The PDK used here is IHP SG13G2 with a modified .lib file: the timing, capacitance and power values were changed, while the .lef, .gds and wire RC files are unchanged. All results below are for the modified .lib, and differ from what the original PDK gives.

[src/rtl/i2s_rx_stream.sv]
// i2s_rx_stream
//   Captures each stereo frame from the I2S receiver's parallel outputs on the
//   rising edge of LRCK. Stores it in a small first-word-fall-through FIFO.
//   Offers the oldest frame to DSP logic as a valid/ready stream.
//   Everything runs in the MCLK domain. LRCK and the parallel words are
//   already synchronous to MCLK, so they need no synchronisers.
//
// Parameters
//   WIDTH  bits per channel word
//   DEPTH  FIFO depth in stereo frames (power of two, 2..256)
//
// Ports
//   mclk     master clock; all logic runs on its rising edge
//   arstn    asynchronous active-low reset
//   lrck     word clock from the transceiver
//   pld/prd  left/right word; held stable around the LRCK rising edge
//   m_valid  head frame valid
//   m_ready  consumer accepts the head frame
//   m_ldata  head frame, left word
//   m_rdata  head frame, right word
//   level    frames currently stored
//   ovf      sticky overflow flag
//   ovf_clr  clears ovf and ovf_cnt; wins over a same-cycle drop
//   ovf_cnt  saturating dropped-frame count
//
// Build option
//   I2S_RX_STREAM_OVF_CNT_EN  when defined, ovf_cnt counts dropped frames.
//                             Otherwise ovf_cnt is tied to zero.
module i2s_rx_stream #(
  parameter int WIDTH = 32,
  parameter int DEPTH = 8
) (
  input  logic                     mclk,
  input  logic                     arstn,
  input  logic                     lrck,
  input  logic [WIDTH-1:0]         pld,
  input  logic [WIDTH-1:0]         prd,
  output logic                     m_valid,
  input  logic                     m_ready,
  output logic [WIDTH-1:0]         m_ldata,
  output logic [WIDTH-1:0]         m_rdata,
  output logic [$clog2(DEPTH):0]   level,
  output logic                     ovf,
  input  logic                     ovf_clr,
  output logic [15:0]              ovf_cnt
);

  localparam int AW = $clog2(DEPTH);
  localparam int LW = AW + 1;
  localparam logic [LW-1:0] DEPTH_L = LW'(DEPTH);

  logic [2*WIDTH-1:0] mem [DEPTH];
  logic [AW-1:0]      wptr;
  logic [AW-1:0]      rptr;
  logic               lrck_q;
  logic               cap;
  logic               full;
  logic               pop;
  logic               push;
  logic               drop;

  // lrck_q resets high, so an LRCK already high at reset release is not
  // mistaken for a fresh rising edge.
  assign cap  = lrck & ~lrck_q;
  assign full = (level == DEPTH_L);
  assign pop  = m_valid & m_ready;
  // When the FIFO is full, a same-cycle pop frees the slot being written.
  assign push = cap & (~full | pop);
  assign drop = cap & full & ~pop;

  assign m_valid = (level != '0);
  assign m_ldata = mem[rptr][2*WIDTH-1:WIDTH];
  assign m_rdata = mem[rptr][WIDTH-1:0];

  // Frame storage is data only; it is never reset.
  always_ff @(posedge mclk) begin
    if (push) begin
      mem[wptr] <= {pld, prd};
    end
  end

  // Control: edge detect, pointers, level and overflow flag.
  always_ff @(posedge mclk or negedge arstn) begin
    if (!arstn) begin
      lrck_q <= 1'b1;
      wptr   <= '0;
      rptr   <= '0;
      level  <= '0;
      ovf    <= 1'b0;
    end else begin
      lrck_q <= lrck;
      if (push) begin
        wptr <= wptr + 1'b1;
      end
      if (pop) begin
        rptr <= rptr + 1'b1;
      end
      if (push && !pop) begin
        level <= level + 1'b1;
      end else if (pop && !push) begin
        level <= level - 1'b1;
      end
      if (ovf_clr) begin
        ovf <= 1'b0;
      end else if (drop) begin
        ovf <= 1'b1;
      end
    end
  end

`ifdef I2S_RX_STREAM_OVF_CNT_EN
  function automatic logic [15:0] sat_inc16(input logic [15:0] v);
    return (v == 16'hFFFF) ? v : v + 16'd1;
  endfunction

  logic [15:0] ovf_cnt_q;

  always_ff @(posedge mclk or negedge arstn) begin
    if (!arstn) begin
      ovf_cnt_q <= '0;
    end else if (ovf_clr) begin
      ovf_cnt_q <= '0;
    end else if (drop) begin
      ovf_cnt_q <= sat_inc16(ovf_cnt_q);
    end
  end

  assign ovf_cnt = ovf_cnt_q;
`else
  assign ovf_cnt = 16'h0000;
`endif

endmodule

[config.mk]
export PLATFORM = ihp-sg13g2
export DESIGN_NAME = i2s_rx_stream
export DESIGN_NICKNAME = d
export VERILOG_FILES = /design/src/rtl/i2s_rx_stream.sv
export SDC_FILE = /design/constraint.sdc
export NUM_CORES = 1
export LEC_CHECK = 0
export BUFFER_PORTS_ARGS = -buffer_cell sg13g2_buf_2
export CAP_MARGIN = 25
export CORE_UTILIZATION = 55
export CTS_BUF_LIST = sg13g2_buf_8
export CTS_CLUSTER_DIAMETER = 100
export DETAILED_ROUTE_END_ITERATION = 10
export LIB_FILES = /design/modified/sg13g2_stdcell_typ_1p20V_25C.lib
export PLACE_DENSITY = 0.76
export SYNTH_ARGS = -nofsm -noshare
export SYNTH_HDL_FRONTEND = slang
export SYNTH_SLANG_ARGS = --single-unit
[constraint.sdc]
create_clock -name mclk -period 2.05 [get_ports mclk]
set_clock_uncertainty 0.05 [all_clocks]
set_input_delay 0.1025 -clock mclk [delete_from_list [all_inputs] [get_ports mclk]]
set_output_delay 0.1025 -clock mclk [all_outputs]
set_load 0.1 [all_outputs]
[ihp-sg13g2_excerpts/config.mk]
# From ihp-sg13g2/config.mk (excerpt)
# A value set with ?= is a default, which the design's own settings replace.
export DONT_USE_CELLS += \
sg13g2_lgcp_1 \
sg13g2_sighold \
sg13g2_slgcp_1 \
sg13g2_dfrbp_2
export IO_PLACER_V ?= Metal2
export IO_PLACER_H ?= Metal3
export CORE_MARGIN ?= 17.5
export PLACE_DENSITY ?= 0.65
export MIN_ROUTING_LAYER    ?= Metal2
export MAX_ROUTING_LAYER    ?= Metal5
[ihp-sg13g2_excerpts/tech.lef]
# From ihp-sg13g2/lef/sg13g2_tech.lef (excerpt)
LAYER Metal2
  TYPE ROUTING ;
  DIRECTION VERTICAL ;
  PITCH 0.48 ;
  WIDTH 0.20 ;
END Metal2
LAYER Metal3
  TYPE ROUTING ;
  DIRECTION HORIZONTAL ;
  PITCH 0.42 ;
  WIDTH 0.20 ;
END Metal3
LAYER Metal4
  TYPE ROUTING ;
  DIRECTION VERTICAL ;
  PITCH 0.48 ;
  WIDTH 0.20 ;
END Metal4
LAYER Metal5
  TYPE ROUTING ;
  DIRECTION HORIZONTAL ;
  PITCH 0.42 ;
  WIDTH 0.20 ;
END Metal5
# From ihp-sg13g2/lef/sg13g2_stdcell.lef (excerpt)
SITE CoreSite
  CLASS CORE ;
  SIZE 0.48 BY 3.78 ;
END CoreSite
[ihp-sg13g2_excerpts/setRC.tcl]
# From ihp-sg13g2/setRC.tcl (excerpt)
# kohm/um and pF/um, for estimates until the routed wires are extracted.
set_layer_rc -layer Metal2 -resistance 2.53519E-03 -capacitance 1.69121E-04
set_layer_rc -layer Metal3 -resistance 1.54329E-03 -capacitance 1.82832E-04
set_layer_rc -layer Metal4 -resistance 6.31424E-04 -capacitance 1.66454E-04
set_layer_rc -layer Metal5 -resistance 6.84051E-04 -capacitance 8.57431E-05
set_wire_rc -signal -resistance 2.07259E-03 -capacitance 1.73072E-04
set_wire_rc -clock -resistance 2.48603E-03 -capacitance 1.44812E-04
[ihp-sg13g2_excerpts/modified/cells.lib]
/* Modified .lib (not the original IHP SG13G2 values) */
/* An excerpt, not the whole library; the values are the modified ones that the flow read. Cells:
   for some kinds of gate, the type with the most instances after synthesis of the first run. It
   also covers part of the worst setup path after synthesis of the first run. Delay tables are given
   for some arcs of that path, cut to the rows and columns near its slews and loads. Where several
   tables fit an arc's edges, the slowest sets its delay; tables that set no delay on this path are
   left out. The other tables are samples, cut to their first index points. Everything else is left
   out. */
/* /design/modified/sg13g2_stdcell_typ_1p20V_25C.lib (modified) */
library (sg13g2_stdcell_typ_1p20V_25C) {
  delay_model : table_lookup;
  capacitive_load_unit (1,pf);
  leakage_power_unit : "1pW";
  time_unit : "1ns";
  voltage_unit : "1V";
  nom_voltage : 1.2;
  power_lut_template (POWER_7x7ds1) {
    variable_1 : input_transition_time;
    variable_2 : total_output_net_capacitance;
  }
  lu_table_template (TIMING_DELAY_7x7ds1) {
    variable_1 : input_net_transition;
    variable_2 : total_output_net_capacitance;
  }
  power_lut_template (passive_POWER_7x1ds1) {
    variable_1 : input_transition_time;
  }
  cell (sg13g2_a22oi_1) {
    area : 10.8486;
    cell_leakage_power : 169.415;
    pin (Y) {
      direction : "output";
      function : "!((A1*A2)+(B1*B2))";
      timing () {
        related_pin : "A1";
        timing_sense : negative_unate;
        timing_type : combinational;
        cell_rise (TIMING_DELAY_7x7ds1) {
          index_1 ("0.0186, 0.0966, 0.174");
          index_2 ("0.001, 0.0234, 0.039");
          values ( \
            "0.0292007, 0.100197, 0.1489", \
            "0.0442951, 0.118182, 0.167087", \
            "0.0532713, 0.133153, 0.182495" \
          );
        }
      }
    }
    pin (A1) {
      direction : "input";
      capacitance : 0.0022346;
    }
    pin (A2) {
      direction : "input";
      capacitance : 0.0022289;
    }
    pin (B1) {
      direction : "input";
      capacitance : 0.00218727;
    }
    pin (B2) {
      direction : "input";
      capacitance : 0.00217108;
    }
  }
  cell (sg13g2_and2_1) {
    area : 9.072;
    cell_leakage_power : 144.491;
    pin (X) {
      direction : "output";
      function : "(A*B)";
      timing () {
        related_pin : "B";
        timing_sense : positive_unate;
        timing_type : combinational;
        cell_rise (TIMING_DELAY_7x7ds1) {
          index_1 ("0.174, 0.3294, 0.6408");
          index_2 ("0.001, 0.0234, 0.039");
          values ( \
            "0.108117, 0.170447, 0.208906", \
            "0.134872, 0.199424, 0.237814", \
            "0.171508, 0.242868, 0.280847" \
          );
        }
      }
    }
    pin (A) {
      direction : "input";
      capacitance : 0.00241543;
    }
    pin (B) {
      direction : "input";
      capacitance : 0.00240931;
    }
  }
  cell (sg13g2_buf_1) {
    area : 7.2576;
    cell_leakage_power : 89.3568;
    pin (X) {
      direction : "output";
      function : "A";
      internal_power () {
        related_pin : "A";
        rise_power (POWER_7x7ds1) {
          index_1 ("0.0186, 0.0966");
          index_2 ("0.001, 0.0234");
          values ( \
            "0.00314293, 0.00336843", \
            "0.00299368, 0.00317851" \
          );
        }
      }
    }
    pin (A) {
      direction : "input";
      capacitance : 0.00192388;
    }
  }
  cell (sg13g2_buf_2) {
    area : 9.072;
    pin (X) {
      direction : "output";
      function : "A";
      timing () {
        related_pin : "A";
        timing_sense : positive_unate;
        timing_type : combinational;
        cell_rise (TIMING_DELAY_7x7ds1) {
          index_1 ("0.3294, 0.6408");
          index_2 ("0.001, 0.0468");
          values ( \
            "0.120706, 0.181476", \
            "0.15874, 0.227322" \
          );
        }
      }
    }
    pin (A) {
      direction : "input";
      capacitance : 0.00222637;
    }
  }
  cell (sg13g2_dfrbpq_1) {
    area : 48.9888;
    cell_leakage_power : 290.994;
    pin (Q) {
      direction : "output";
      function : "IQ";
      timing () {
        related_pin : "CLK";
        timing_sense : non_unate;
        timing_type : rising_edge;
        cell_rise (TIMING_DELAY_7x7ds1) {
          index_1 ("0.0186, 0.0966");
          index_2 ("0.0648, 0.108");
          values ( \
            "0.303068, 0.410656", \
            "0.337181, 0.44484" \
          );
        }
      }
    }
    pin (CLK) {
      direction : "input";
      capacitance : 0.00232653;
      internal_power () {
        rise_power (passive_POWER_7x1ds1) {
          index_1 ("0.0186, 0.0966, 0.174");
          values ( \
            "0.00817463, 0.00788877, 0.00790831" \
          );
        }
      }
    }
    pin (D) {
      direction : "input";
      capacitance : 0.00119248;
    }
    pin (RESET_B) {
      direction : "input";
      capacitance : 0.00427279;
    }
    ff (IQ,IQN) {
      clear : "RESET_B'";
      clocked_on : "CLK";
      next_state : "D";
    }
  }
  cell (sg13g2_inv_1) {
    area : 5.4432;
    cell_leakage_power : 40.322;
    pin (Y) {
      direction : "output";
      function : "!(A)";
      timing () {
        related_pin : "A";
        timing_sense : negative_unate;
        timing_type : combinational;
        cell_rise (TIMING_DELAY_7x7ds1) {
          index_1 ("0.0186, 0.0966");
          index_2 ("0.001, 0.0234, 0.039");
          values ( \
            "0.0111049, 0.0458443, 0.069194", \
            "0.02151, 0.0687847, 0.0930647" \
          );
        }
      }
    }
    pin (A) {
      direction : "input";
      capacitance : 0.00229396;
    }
  }
  cell (sg13g2_mux2_1) {
    area : 18.144;
    cell_leakage_power : 307.924;
    pin (X) {
      direction : "output";
      function : "(!S*A0)+(S*A1)";
      timing () {
        related_pin : "A0";
        timing_sense : positive_unate;
        timing_type : combinational;
        cell_rise (TIMING_DELAY_7x7ds1) {
          index_1 ("0.0186, 0.0966");
          index_2 ("0.001, 0.0234");
          values ( \
            "0.0653205, 0.123709", \
            "0.0946831, 0.153347" \
          );
        }
      }
      internal_power () {
        related_pin : "S";
        rise_power (POWER_7x7ds1) {
          index_1 ("0.0186, 0.0966");
          index_2 ("0.001, 0.0234");
          values ( \
            "0.00762449, 0.00794419", \
            "0.00754776, 0.00785125" \
          );
        }
      }
    }
    pin (A0) {
      direction : "input";
      capacitance : 0.00222444;
    }
    pin (A1) {
      direction : "input";
      capacitance : 0.00230769;
    }
    pin (S) {
      direction : "input";
      capacitance : 0.00404025;
    }
  }
  cell (sg13g2_nand3_1) {
    area : 9.072;
    cell_leakage_power : 95.9033;
    pin (Y) {
      direction : "output";
      function : "!(A*B*C)";
      timing () {
        related_pin : "C";
        timing_sense : negative_unate;
        timing_type : combinational;
        cell_fall (TIMING_DELAY_7x7ds1) {
          index_1 ("0.0186, 0.0966");
          index_2 ("0.001, 0.0234");
          values ( \
            "0.050293, 0.169411", \
            "0.0729458, 0.196911" \
          );
        }
      }
    }
    pin (A) {
      direction : "input";
      capacitance : 0.00287977;
    }
    pin (B) {
      direction : "input";
      capacitance : 0.00300949;
    }
    pin (C) {
      direction : "input";
      capacitance : 0.00297917;
    }
  }
  cell (sg13g2_nor2b_1) {
    area : 9.072;
    cell_leakage_power : 140.679;
    pin (Y) {
      direction : "output";
      function : "!(A+!B_N)";
      timing () {
        related_pin : "A";
        timing_sense : negative_unate;
        timing_type : combinational;
        cell_rise (TIMING_DELAY_7x7ds1) {
          index_1 ("0.0186, 0.0966, 0.174");
          index_2 ("0.001, 0.0234");
          values ( \
            "0.0183674, 0.0874058", \
            "0.0302921, 0.105747", \
            "0.0367205, 0.123137" \
          );
        }
      }
    }
    pin (A) {
      direction : "input";
      capacitance : 0.00216338;
    }
    pin (B_N) {
      direction : "input";
      capacitance : 0.00167679;
    }
  }
  cell (sg13g2_o21ai_1) {
    area : 9.072;
    cell_leakage_power : 139.304;
    pin (Y) {
      direction : "output";
      function : "!((A1+A2)*B1)";
      timing () {
        related_pin : "A1";
        timing_sense : negative_unate;
        timing_type : combinational;
        cell_rise (TIMING_DELAY_7x7ds1) {
          index_1 ("0.0186, 0.0966, 0.174");
          index_2 ("0.001, 0.0234, 0.039");
          values ( \
            "0.0655047, 0.219154, 0.324364", \
            "0.0934413, 0.250911, 0.356399", \
            "0.111606, 0.27809, 0.383963" \
          );
        }
      }
    }
    pin (A1) {
      direction : "input";
      capacitance : 0.00340527;
    }
    pin (A2) {
      direction : "input";
      capacitance : 0.00337401;
    }
    pin (B1) {
      direction : "input";
      capacitance : 0.00324173;
    }
  }
  cell (sg13g2_or4_1) {
    area : 14.5152;
    cell_leakage_power : 145.208;
    pin (X) {
      direction : "output";
      function : "(A+B+C+D)";
      timing () {
        related_pin : "A";
        timing_sense : positive_unate;
        timing_type : combinational;
        cell_rise (TIMING_DELAY_7x7ds1) {
          index_1 ("0.0186, 0.0966, 0.174");
          index_2 ("0.0648, 0.108");
          values ( \
            "0.197928, 0.291817", \
            "0.231355, 0.325158", \
            "0.255384, 0.349284" \
          );
        }
      }
    }
    pin (A) {
      direction : "input";
      capacitance : 0.00222555;
    }
    pin (B) {
      direction : "input";
      capacitance : 0.00214755;
    }
    pin (C) {
      direction : "input";
      capacitance : 0.00211938;
    }
    pin (D) {
      direction : "input";
      capacitance : 0.00204877;
    }
  }
  cell (sg13g2_tiehi) {
    area : 7.2576;
    cell_leakage_power : 47.0335;
    pin (L_HI) {
      direction : "output";
      function : "1";
    }
  }
  cell (sg13g2_xnor2_1) {
    area : 14.5152;
    cell_leakage_power : 229.825;
    pin (Y) {
      direction : "output";
      function : "!(A^B)";
      timing () {
        related_pin : "B";
        timing_sense : positive_unate;
        timing_type : combinational;
        when : "A";
        cell_fall (TIMING_DELAY_7x7ds1) {
          index_1 ("0.0186, 0.0966");
          index_2 ("0.001, 0.0234, 0.039");
          values ( \
            "0.0532355, 0.120761, 0.167841", \
            "0.0769289, 0.14624, 0.193483" \
          );
        }
      }
    }
    pin (A) {
      direction : "input";
      capacitance : 0.00427256;
    }
    pin (B) {
      direction : "input";
      capacitance : 0.00386712;
    }
  }
}
Results with the modified .lib:
# Word-level counts from Yosys, hierarchy flattened

Memory sizes are Yosys's and may differ from the RTL's.
Cells that the tools add are included.

Register bits after elaboration: 12
RAM bits: 512
Input port bits: 69
Output and inout port bits: 86
Logic and storage cells: 33
Memories: 1

$add $sub $neg: 4
Eq/ne operators: 1
Multiplexer cells: 6
Bitwise gates (word level): 9
Reductions and logical operators: 7

Memory list:

| memory | depth | width | read ports | clocked after Yosys merged registers in | wr ports | RTL line | text |
|---|---|---|---|---|---|---|---|
| mem    | 8     | 64    | 1          | 0                                       | 1        | 52       | `logic [2*WIDTH-1:0] mem [DEPTH];` |

Operators with widths:

| kind                                              | count |
|---|---|
| 2-to-1 mux 4 bit                                  | 2 |
| adder 3 x 1 -> 3 bit (second input constant)      | 2 |
| AND 1 bit                                         | 5 |
| adder 4 x 1 -> 4 bit (second input constant)      | 1 |
| == test 4 bit (second input constant)             | 1 |
| 2-to-1 mux 1 bit                                  | 4 |
| nonzero test 2 bit                                | 2 |
| nonzero test 4 bit                                | 1 |
| subtractor 4 x 1 -> 4 bit (second input constant) | 1 |
| inverter 1 bit                                    | 3 |
| logical AND 1 bit                                 | 2 |
| zero test 1 bit                                   | 2 |
| OR 1 bit                                          | 1 |

# Depth between registers and ports, before layout

Gate-level depths: netlist of the first run.

Depth after elaboration: 8
Gate-level depth with buffers: 9
Gate-level depth less buffers: 4

# Worst setup path before layout of the first run

No wires, ideal clock.

Path type: flip-flop to flip-flop
Start: register level[0]
End: register rptr[2]
Library setup time: 0.109 ns
Arrival: 1.185 ns
Required time: 1.891 ns
Slack: 0.706 ns
Cell stages (with the launch flop): 7
Path buffers: 2
Period minus slack after synthesis: 1.344 ns
Path through: dfrbpq_1 buf_2 or4_1 and2_1 buf_1 nand3_1 xnor2_1

Cells in the longest elaborated chain, start to end: 2

Ends and longest elaborated chain:

| what                   | RTL line | text |
|---|---|---|
| from (decl)            | 42       | `output logic [$clog2(DEPTH):0] level,` |
| from (signal assigned) | 99       | `level <= level + 1'b1;` |
| from (signal assigned) | 101      | `level <= level - 1'b1;` |
| nonzero test 4 bit     | 71       | `assign m_valid = (level != '0);` |
| named net m_valid      | 38       | `output logic m_valid,` |
| AND 1 bit              | 66       | `assign pop = m_valid & m_ready;` |
| to (signal assigned)   | 96       | `rptr <= rptr + 1'b1;` |
| to (decl)              | 54       | `logic [AW-1:0] rptr;` |

The timed path passes the listed nets, and every way through them passes these cells.
A chain may end at the register's enable or synchronous reset.

# Worst setup path after layout of the first run

Start: register rptr[0]
End: output port m_ldata[10]

Cells in the longest elaborated chain, start to end: 1

Ends and longest elaborated chain:

| what                     | RTL line | text |
|---|---|---|
| memory read (8 x 64 bit) | n/a      |  |
| to (decl)                | 40       | `output logic [WIDTH-1:0] m_ldata,` |

No other way between the ends.

# Cells and area after synthesis of the first run, for the excerpt's cell types

Cells by type:

| library cell                  | count | total area (sq um) |
|---|---|---|
| mux2_1                        | 572   | 10378.4 |
| dfrbpq_1                      | 524   | 25670.1 |
| buf_1                         | 110   | 798.3 |
| buf_2                         | 16    | 145.2 |
| nand3_1                       | 10    | 90.7 |
| xnor2_1                       | 6     | 87.1 |
| nor2b_1                       | 6     | 54.4 |
| o21ai_1                       | 5     | 45.4 |
| and2_1                        | 3     | 27.2 |
| inv_1                         | 3     | 16.3 |
| a22oi_1                       | 2     | 21.7 |
| or4_1                         | 1     | 14.5 |
| tiehi                         | 1     | 7.3 |
| types not in the excerpt (18) | 226   | 6867.5 |
| all cells                     | 1485  | 44224.1 |

# Cell delays on the worst setup path before layout of the first run

No wires, ideal clock.

Path type: flip-flop to flip-flop
Clock arrival at the launching flip-flop: 0.0000 ns

Arc by arc:

| library cell | timing arc | transitions | slew at the input (ns) | load (pF) | cell delay (ns) |
|---|---|---|---|---|---|
| dfrbpq_1     | CLK->Q     | rise->rise  | 0.0000                 | 0.1023    | 0.3882 |
| buf_2        | A->X       | rise->rise  | 0.3773                 | 0.0203    | 0.1526 |
| or4_1        | A->X       | rise->rise  | 0.0506                 | 0.1025    | 0.2935 |
| and2_1       | B->X       | rise->rise  | 0.3298                 | 0.0020    | 0.1376 |
| buf_1        | A->X       | rise->rise  | 0.0274                 | 0.0133    | 0.0706 |
| nand3_1      | C->Y       | rise->fall  | 0.0503                 | 0.0038    | 0.0749 |
| xnor2_1      | B->Y       | fall->fall  | 0.0633                 | 0.0012    | 0.0674 |

Arrival: 1.1849 ns
Required time: 1.8910 ns
Slack: 0.7060 ns

Results with the modified .lib:
==> results.txt, run 1 <==
Area Overhead vs Synth: 16.1%
routed len/inst: 31.0 um
WP data required: 1.90 ns
cell mode on critical path: buf_2
Post-Syn Instances: 1,485
worst-path cell chain: buf_1 -> buf_2 -> buf_2 -> mux4_1 -> mux2_1 -> buf_2
clock share of power: 12.0%
multiplexer share of the synthesized area: 34.7%
Clock Pin Slew Worst Setup and Hold Paths: 0.02 ns
DIE HEIGHT: 319 um
Die Area: 0.101 sq mm
Metal2 wire length: 38,600 um
internal power: 23.1 mW
Slew Viols, Final: 0
Pre-antenna DRT Iters: 4
IO buf count: 138
Synth Warn #: 1
Overall Global Routing Usage: 9.15%
CTS tree: built
vias post-DR: 13,194
violated checks: max-fanout violations
Sequential Power Share: 47.2%
syn_area_per_cell: 29.8 sq um
Max Root-Sink Buffers: 3
Hold Buf Count CTS: 68
drc violations: 0
Post-Place Worst Slack: 0.534 ns
final setup violation count: 0
tap cells: 0
FF+latch count, synth: 524
post-cts sizing count: 0
CP Capture Type: output port
clk sinks: 524
Max stage delay on crit path: 0.26 ns
H-tree lvl count: 4
RSZ-0062 raised after global routing: false
P_leak: 1750 nW
combinational fraction of design power: 40.8%
slew margin rel.: 80.1%
Worst Hold Class: input port to flip-flop
post-route insts no fill: 2,283
WS Path Type: flip-flop to output port
area share of and/or/nand/nor cells after synthesis: 0.952%
Placed Instances: 2,116
post-DP HPWL: 52,000 um
antenna violations before repair: 0
final hold violation count: 0
Final WS setup: 0.338 ns
grt ovf: 0
leading area contributor after synthesis: dfrbpq_1
first-pass GRT wire length: 111,000 um
Critical-path top delay cell: dfrbpq_1
DR iter-0 viols: 479
initial core utilization: 55.8%
Routed Metal4 length: 431 um
core box area: 0.0792 sq mm
TritonCTS Buffers: 83
post-synthesis xor/xnor area fraction: 0.230%
CP delay by family, top: buffers and inverters
Seq/Total Area, Yosys: 58.0%
fin nets: 2,338
vias per cell: 5.78
Ports: 155
Max Clock Freq: 0.584 GHz
period utilization: 83.5%
layout cell share with drive strength beyond 1: 11.5%
PD cells: 694 mW/mm^2
CP max FO: 8
clock latency on the worst-skew pair: 0.25 ns
Sw Share: 35.2%
Die X: 319 um
gpl congestion: 0.495
Post-Syn Area: 0.0442 sq mm
WL final: 70,800 um
n_diodes: 0
compound-gate portion of the synthesized area: 0.225%
Sum Neg Setup Slack: 0 ns
routed wl Metal3: 31,800 um
CP Launch Type: flip-flop
crit path DAT: 1.56 ns
share of the synthesized area in the top cell type: 58.0%
library cells used by synthesis: 31
vias in the first global route: 15,235
Final ANT Viol Nets: 0
Max-Cap Viols: 0
pin count of the biggest net entering global routing: 17
CP Buf/Inv Count: 4
CTS Root Cell: buf_8
Least-Margin Pin Slew: 0.498 ns
VDD IR max: 7.18 mV
post-CTS setup buffers: 0
Net Sw Power: 12.5 mW
min Tclk post-route: 1.71 ns
status: complete, but fails checks
row count: 74
largest family of logic cells by synthesized area: multiplexers
ranking of synthesized cells by area: dfrbpq_1, mux2_1, mux4_1, buf_8, buf_1
max-fanout violation count: 1
==> worst min-delay path: cells and delay by family <==
kind	cells	cell delay [ns]
buf+inv	2	0.33
simple gates	1	0.01
==> metrics by stage <==
stage                     total power, mW  util [%]  area, sq um  hold slack, ns
after global placement               31.2      60.5        47900           0.146
after global routing                 37.4      64.8        51300           0.133
after CTS                            35.9      64.8        51300           0.144
after floorplan                      28.6         -        48000          0.0917
final                                35.6      64.8        51300           0.170
after detailed placement             31.5      60.5        47900           0.145
==> cell type report <==
| type | count | area (sq um) |
|---|---|---|
| fillers | 3463 | 27900 |
| clock buffers | 98 | 2310 |
| tie cells | 528 | 3830 |
| clock inverters | 1 | 5.44 |
| multi-input cells | 766 | 16000 |
| repair buffers | 363 | 3540 |
| inverters | 3 | 16.3 |
| flip-flops and latches | 524 | 25700 |
==> registers in the layout, indices dropped and copies added, names as in the netlist <==
register  count
wptr          3
mem         512
rptr          3
level         4
lrck_q        1
ovf           1
==> worst paths after layout <==
kind / slack [ns] / cells after the start / endpoint / start
setup / recovery: 0.34 / 6 / m_ldata[10] / rptr[0]
hold / removal: 0.17 / 3 / ovf / ovf_clr
setup reg to reg: 0.54 / 6 / mem[1][54] / lrck_q
hold reg to reg: 0.21 / 1 / wptr[1] / wptr[1]
max in group asynchronous: 1.48 / 3 / wptr[0] / arstn
min in group asynchronous: 0.25 / 2 / lrck_q / arstn
==> kinds of logic (layout without fill, tap and decap cells) <==
logic type,after synthesis,after routing
AO/OA/AOI/OAI,10,10
XOR/XNOR,7,7
buffers and inverters,193,465
flip-flops,524,524
multiplexers,704,704
other,2,528
AND/OR/NAND/NOR,45,45
==> placed cells by master (no fill, tap or decap), types with 3 or more instances in the layout <==
master         instances
inv_1                  4
mux2_2                 4
buf_2                157
tielo                 16
nand4_1                5
dlygate4sd3_1         68
buf_1                138
mux2_1               572
o21ai_1                5
nor2_1                 4
mux4_1               128
and2_1                 3
tiehi                512
dfrbpq_1             524
buf_8                 98
nand2_1                7
nor2b_1                6
nand3_1               10
xnor2_1                6
==> power by group through the flow <==
| stage | Clock, mW | Sequential [mW] | Combinational [mW] |
|---|---|---|---|
| 2_1_floorplan | 0 | 16.2 | 12.3 |
| 3_3_place_gp | 0 | 16.8 | 14.4 |
| 3_5_place_dp | 0 | 16.9 | 14.6 |
| 4_1_cts | 4.30 | 16.9 | 14.7 |
| 5_1_grt | 4.69 | 17.2 | 15.5 |
| 6_report | 4.26 | 16.8 | 14.5 |
==> cell usage after synthesis (all sizes together) <==
library cell,instances
mux4,128
buf,190
nand2,7
nand3b,2
a21oi,2
a22oi,2
or4,1
xnor2,6
dfrbpq,524
xor2,1
nor2b,6
o21ai,5
or2,1
a221oi,1
nand4,5
and3,1
inv,3
nand3,10
nor3,1
mux2,576
nor2,6
tiehi,1
tielo,1
and2,5
==> layer usage <==
metal / vias up / GRT usage [%] / share of wire, %
Metal5: - / 0 / 0.0042
Metal3: 64 / 14.9 / 45
Metal2: 6093 / 22.3 / 54
Metal4: 2 / 0.0923 / 0.61
Metal1: 7035 / - / -
(Power assumes the default switching activity.)
==> run 2: changes to the inputs <==
Settings changed: PLACE_DENSITY 0.76 to 0.79.
Clock period 2.05 ns to 1.5 ns, I/O delays scaled along.
Results with the modified .lib:
==> results.txt, run 2 (synthesis results as in run 1) <==
Post-Place Worst Slack: 0.109 ns
row count: 74
reg-to-reg startpoint: level[1]
max FFs per register: 512
min Tclk post-route: 1.40 ns
status: complete, but fails checks
Slew Viols, Final: 0
hold_ws: 0.128 ns
gpl congestion: 0.489
Max Clock Freq: 0.717 GHz
Hold Path Stages: 3
CP max FO: 8
post-DP HPWL: 53,400 um
Worst R2R Path Depth: 8
Least-Margin Pin Slew: 0.370 ns
DR iter-0 viols: 474
Routed Metal4 length: 460 um
final hold violation count: 0
Area Overhead vs Synth: 16.9%
core box area: 0.0792 sq mm
Overall Global Routing Usage: 9.23%
CTS tree: built
routed wl Metal3: 31,600 um
Max Root-Sink Buffers: 3
reg-to-reg endpoint: mem[4][16]
Clock Pin Slew Worst Setup and Hold Paths: 0.03 ns
WL final: 71,900 um
WP data required: 1.37 ns
TritonCTS Buffers: 83
commonest non-fill, non-tap cell in the layout: mux2_1
WS Path Type: flip-flop to output port
Final WS setup: 0.105 ns
slew margin rel.: 85.3%
RSZ-0062 raised after global routing: true
hold_sp: ovf_clr
crit path DAT: 1.27 ns
Die Area: 0.101 sq mm
Die X: 319 um
total power: 49.1 mW
H-tree lvl count: 4
final setup violation count: 0
# fillers: 3,463
VDD IR max: 12.6 mV
CP Capture Type: output port
routed len/inst: 31.2 um
tap cells: 0
initial core utilization: 55.8%
vias in the first global route: 15,162
max-fanout violation count: 1
period utilization: 93.0%
vias per cell: 5.79
P_leak: 1740 nW
Max-Cap Viols: 0
IO buf count: 138
most frequent cells in the layout: mux2_1, dfrbpq_1, tiehi
Final ANT Viol Nets: 0
post-route insts no fill: 2,302
violated checks: max-fanout violations
layout cell share with drive strength beyond 1: 14.1%
drc violations: 0
vias post-DR: 13,332
CP Launch Type: flip-flop
Metal2 wire length: 39,800 um
utilization after layout: 65.3%
fin nets: 2,358
R2R Setup Slk: 0.11 ns
Largest Register: mem
n_diodes: 0
pin count of the biggest net entering global routing: 17
first-pass GRT wire length: 111,000 um
Ports: 155
PD cells: 949 mW/mm^2
CTS Root Cell: buf_8
Placed Instances: 2,133
Pre-antenna DRT Iters: 4
Worst Hold Class: input port to flip-flop
antenna violations before repair: 0
Worst Hold End: ovf
clock latency on the worst-skew pair: 0.26 ns
DIE HEIGHT: 319 um
area occupied by multi-input gates: 0.0160 sq mm
grt ovf: 0
Top Registers: mem (512), level (4)
storage element area: 0.0257 sq mm
clk sinks: 524
==> run 2: changes by cell type in the layout (fill, tap and decap cells not counted) <==
| cell | delta |
|---|---|
| buf_1 | -40 |
| buf_2 | +34 |
| buf_4 | +26 |
| dfrbpq_1 | -2 |
| dfrbpq_2 | +2 |
| buf_8 | -1 |
| inv_1 | -1 |
| inv_4 | +1 |
==> run 2: power by group <==
part | switching, mW | internal (mW) | total (mW)
sequential | 2.16 | 20.9 | 23.0
combinational | 12.0 | 8.26 | 20.3
clock | 3.15 | 2.62 | 5.77
total | 17.3 | 31.8 | 49.1
==> run 2: how the worst max path moves through the flow <==
stage	from	end	slack (ns)	cells past startpoint
after floorplan	level[0]	rptr[2]	0.16	6
after global routing	rptr[0]	m_rdata[30]	-0.001	6
after global placement	level[3]	mem[4][19]	0.16	7
after detailed placement	level[3]	mem[4][15]	0.11	7
final	rptr[0]	m_ldata[23]	0.10	5
after CTS	rptr[1]	m_rdata[28]	0.009	6
==> run 2: stage by stage <==
step | setup TNS, ns | instance area [sq um]
2_1_floorplan | 0 | 48000
3_3_place_gp | 0 | 48100
3_5_place_dp | 0 | 48100
4_1_cts | 0 | 51500
5_1_grt | -0.00222 | 51700
6_report | 0 | 51700
==> run 2: per-layer routing <==
layer	part of all wire, %	global-route usage, %
Metal2	55	22.8
Metal3	44	14.8
Metal4	0.64	0.0797
Metal5	0	0
==> run 2: cell type report <==
cell class | count | area share, %
sequential | 524 | 49.6
multi-input combinational | 766 | 30.9
timing repair buffer | 383 | 7.60
tie | 528 | 7.41
clock buffer | 97 | 4.42
inverter | 3 | 0.0316
clock inverter | 1 | 0.0211
==> run 2: critical path: stages, from the launching register on <==
cell,delay (ns)
dfrbpq_2,0.21
buf_2,0.16
buf_1,0.17
mux4_1,0.22
mux2_1,0.11
buf_2,0.15
==> run 2: repair_timing <==
action,CTS,global route
gates cloned,0,0
hold buffers,68,0
setup buffers,0,3
endpoints found under the setup margin,25,94
gates resized for setup,3,31
pin swaps,0,1
hold endpoints to repair,521,0
==> run 3: changes to the inputs <==
--- a/constraint.sdc
+++ b/constraint.sdc
@@ -3,3 +3,3 @@
 set_input_delay 0.075 -clock mclk [delete_from_list [all_inputs] [get_ports mclk]]
 set_output_delay 0.075 -clock mclk [all_outputs]
-set_load 0.1 [all_outputs]
+set_load 0.005 [all_outputs]
Results with the modified .lib:
==> results.txt, run 3 (synthesis results as in run 1) <==
status: complete, but fails checks
violated checks: max-fanout violations
Net Sw Power: 10.3 mW
first-pass GRT wire length: 112,000 um
H-tree lvl count: 4
total power: 41.8 mW
CP Capture Type: output port
final hold violation count: 0
post-DP HPWL: 53,700 um
Largest Register: mem
commonest non-fill, non-tap cell in the layout: mux2_1
crit path DAT: 1.26 ns
Max-Cap Viols: 0
CP max FO: 7
DIE HEIGHT: 319 um
cell mode on critical path: buf_2
Max Clock Freq: 0.723 GHz
R2R Setup Slk: 0.14 ns
vias in the first global route: 15,227
min Tclk post-route: 1.38 ns
RSZ-0062 raised after global routing: false
TritonCTS Buffers: 83
vias per cell: 5.76
final setup violation count: 0
grt ovf: 0
Sum Neg Setup Slack: 0 ns
P_leak: 1740 nW
Hold Path Stages: 3
reg-to-reg endpoint: mem[4][0]
hold_sp: ovf_clr
Ports: 155
CTS tree: built
internal power: 31.5 mW
slew margin rel.: 87.9%
Post-Place Worst Slack: 0.0632 ns
reg-to-reg startpoint: level[1]
max-fanout violation count: 1
Overall Global Routing Usage: 9.32%
gpl congestion: 0.494
CTS Root Cell: buf_8
Final ANT Viol Nets: 0
Critical Path Source: rptr[0]
most frequent cells in the layout: mux2_1, dfrbpq_1, tiehi
Sequential Power Share: 55.1%
# fillers: 3,483
storage element area: 0.0257 sq mm
Max stage delay on crit path: 0.23 ns
post-route insts no fill: 2,309
Worst Hold Class: input port to flip-flop
Clock Pin Slew Worst Setup and Hold Paths: 0.02 ns
area occupied by multi-input gates: 0.0160 sq mm
Least-Margin Pin Slew: 0.304 ns
CP Launch Type: flip-flop
Worst Hold End: ovf
Pre-antenna DRT Iters: 4
combinational fraction of design power: 31.0%
Critical-path top delay cell: dfrbpq_2
max FFs per register: 512
drc violations: 0
clk sinks: 524
Final WS setup: 0.117 ns
vias post-DR: 13,306
Worst R2R Path Depth: 8
pin count of the biggest net entering global routing: 17
Placed Instances: 2,135
antenna violations before repair: 0
n_diodes: 0
core box area: 0.0792 sq mm
Max Root-Sink Buffers: 3
period utilization: 92.2%
Slew Viols, Final: 0
WS Path Type: flip-flop to output port
WL final: 72,800 um
VDD IR max: 8.52 mV
clock share of power: 13.9%
PD cells: 810 mW/mm^2
Die X: 319 um
Area Overhead vs Synth: 16.7%
clock latency on the worst-skew pair: 0.25 ns
tap cells: 0
initial core utilization: 55.8%
DR iter-0 viols: 494
worst-path cell chain: buf_2 -> buf_2 -> buf_1 -> mux4_1 -> mux2_1 -> buf_2
routed len/inst: 31.5 um
fin nets: 2,364
layout cell share with drive strength beyond 1: 13.5%
Die Area: 0.101 sq mm
Top Registers: mem (512), level (4)
WP data required: 1.37 ns
row count: 74
Sw Share: 24.6%
IO buf count: 138
==> run 3: changes by cell type in the layout (fill, tap and decap cells not counted), sizes merged <==
cell,previous run,this run
buf,412,418
inv,4,5
==> run 3: worst max-delay path, delay by kind of cell, from the launching register on <==
kind | cells | cell delay [ns]
buffers and inverters | 4 | 0.44
muxes | 2 | 0.33
DFF | 1 | 0.23
==> run 3: repair_timing <==
item	4_1_cts	5_1_grt
setup buffers	0	7
pin swaps	0	0
hold endpoints to repair	523	0
setup endpoints to repair	34	68
hold buffers	68	0
gates resized for setup	4	5
==> run 3: how the worst max path moves through the flow <==
| stage | end | slack, ns | cells past startpoint |
|---|---|---|---|
| 6_report | m_rdata[13] | 0.12 | 6 |
| 5_1_grt | m_rdata[8] | 0.003 | 6 |
| 2_1_floorplan | mem[7][10] | 0.52 | 8 |
| 3_3_place_gp | mem[3][39] | 0.13 | 6 |
| 3_5_place_dp | mem[3][35] | 0.06 | 7 |
| 4_1_cts | m_rdata[8] | 0.03 | 6 |
==> run 3: stage by stage <==
step / hold slack [ns] / instance area, sq um / utilization, %
floorplan: 0.0642 / 48000 / -
detailed placement: 0.109 / 48100 / 60.7
global placement: 0.108 / 48100 / 60.7
CTS: 0.101 / 51500 / 65.1
finish: 0.136 / 51600 / 65.1
global route: 0.0995 / 51600 / 65.1
==> run 3: cell type report <==
cell class	count	area share, %
Clock buffer	97	4.43
Clock inverter	2	0.0281
Inverter	3	0.0316
Multi-Input combinational cell	766	30.9
Sequential cell	524	49.8
Tie cell	528	7.43
Timing Repair Buffer	389	7.41
==> run 3: power by group through the flow <==
stage	combinational, mW	sequential (mW)	clock, mW
after floorplan	9.90	22.1	0
after global placement	12.7	22.9	0
after detailed placement	13.0	23.2	0
after CTS	13.2	23.1	5.88
after global routing	14.2	23.6	6.38
final	13.0	23.0	5.83
==> run 3: per-layer routing <==
layer,wire [um],track usage [%]
Metal3,32500,15.2
Metal5,0,0
Metal4,678,0
Metal2,39600,22.7
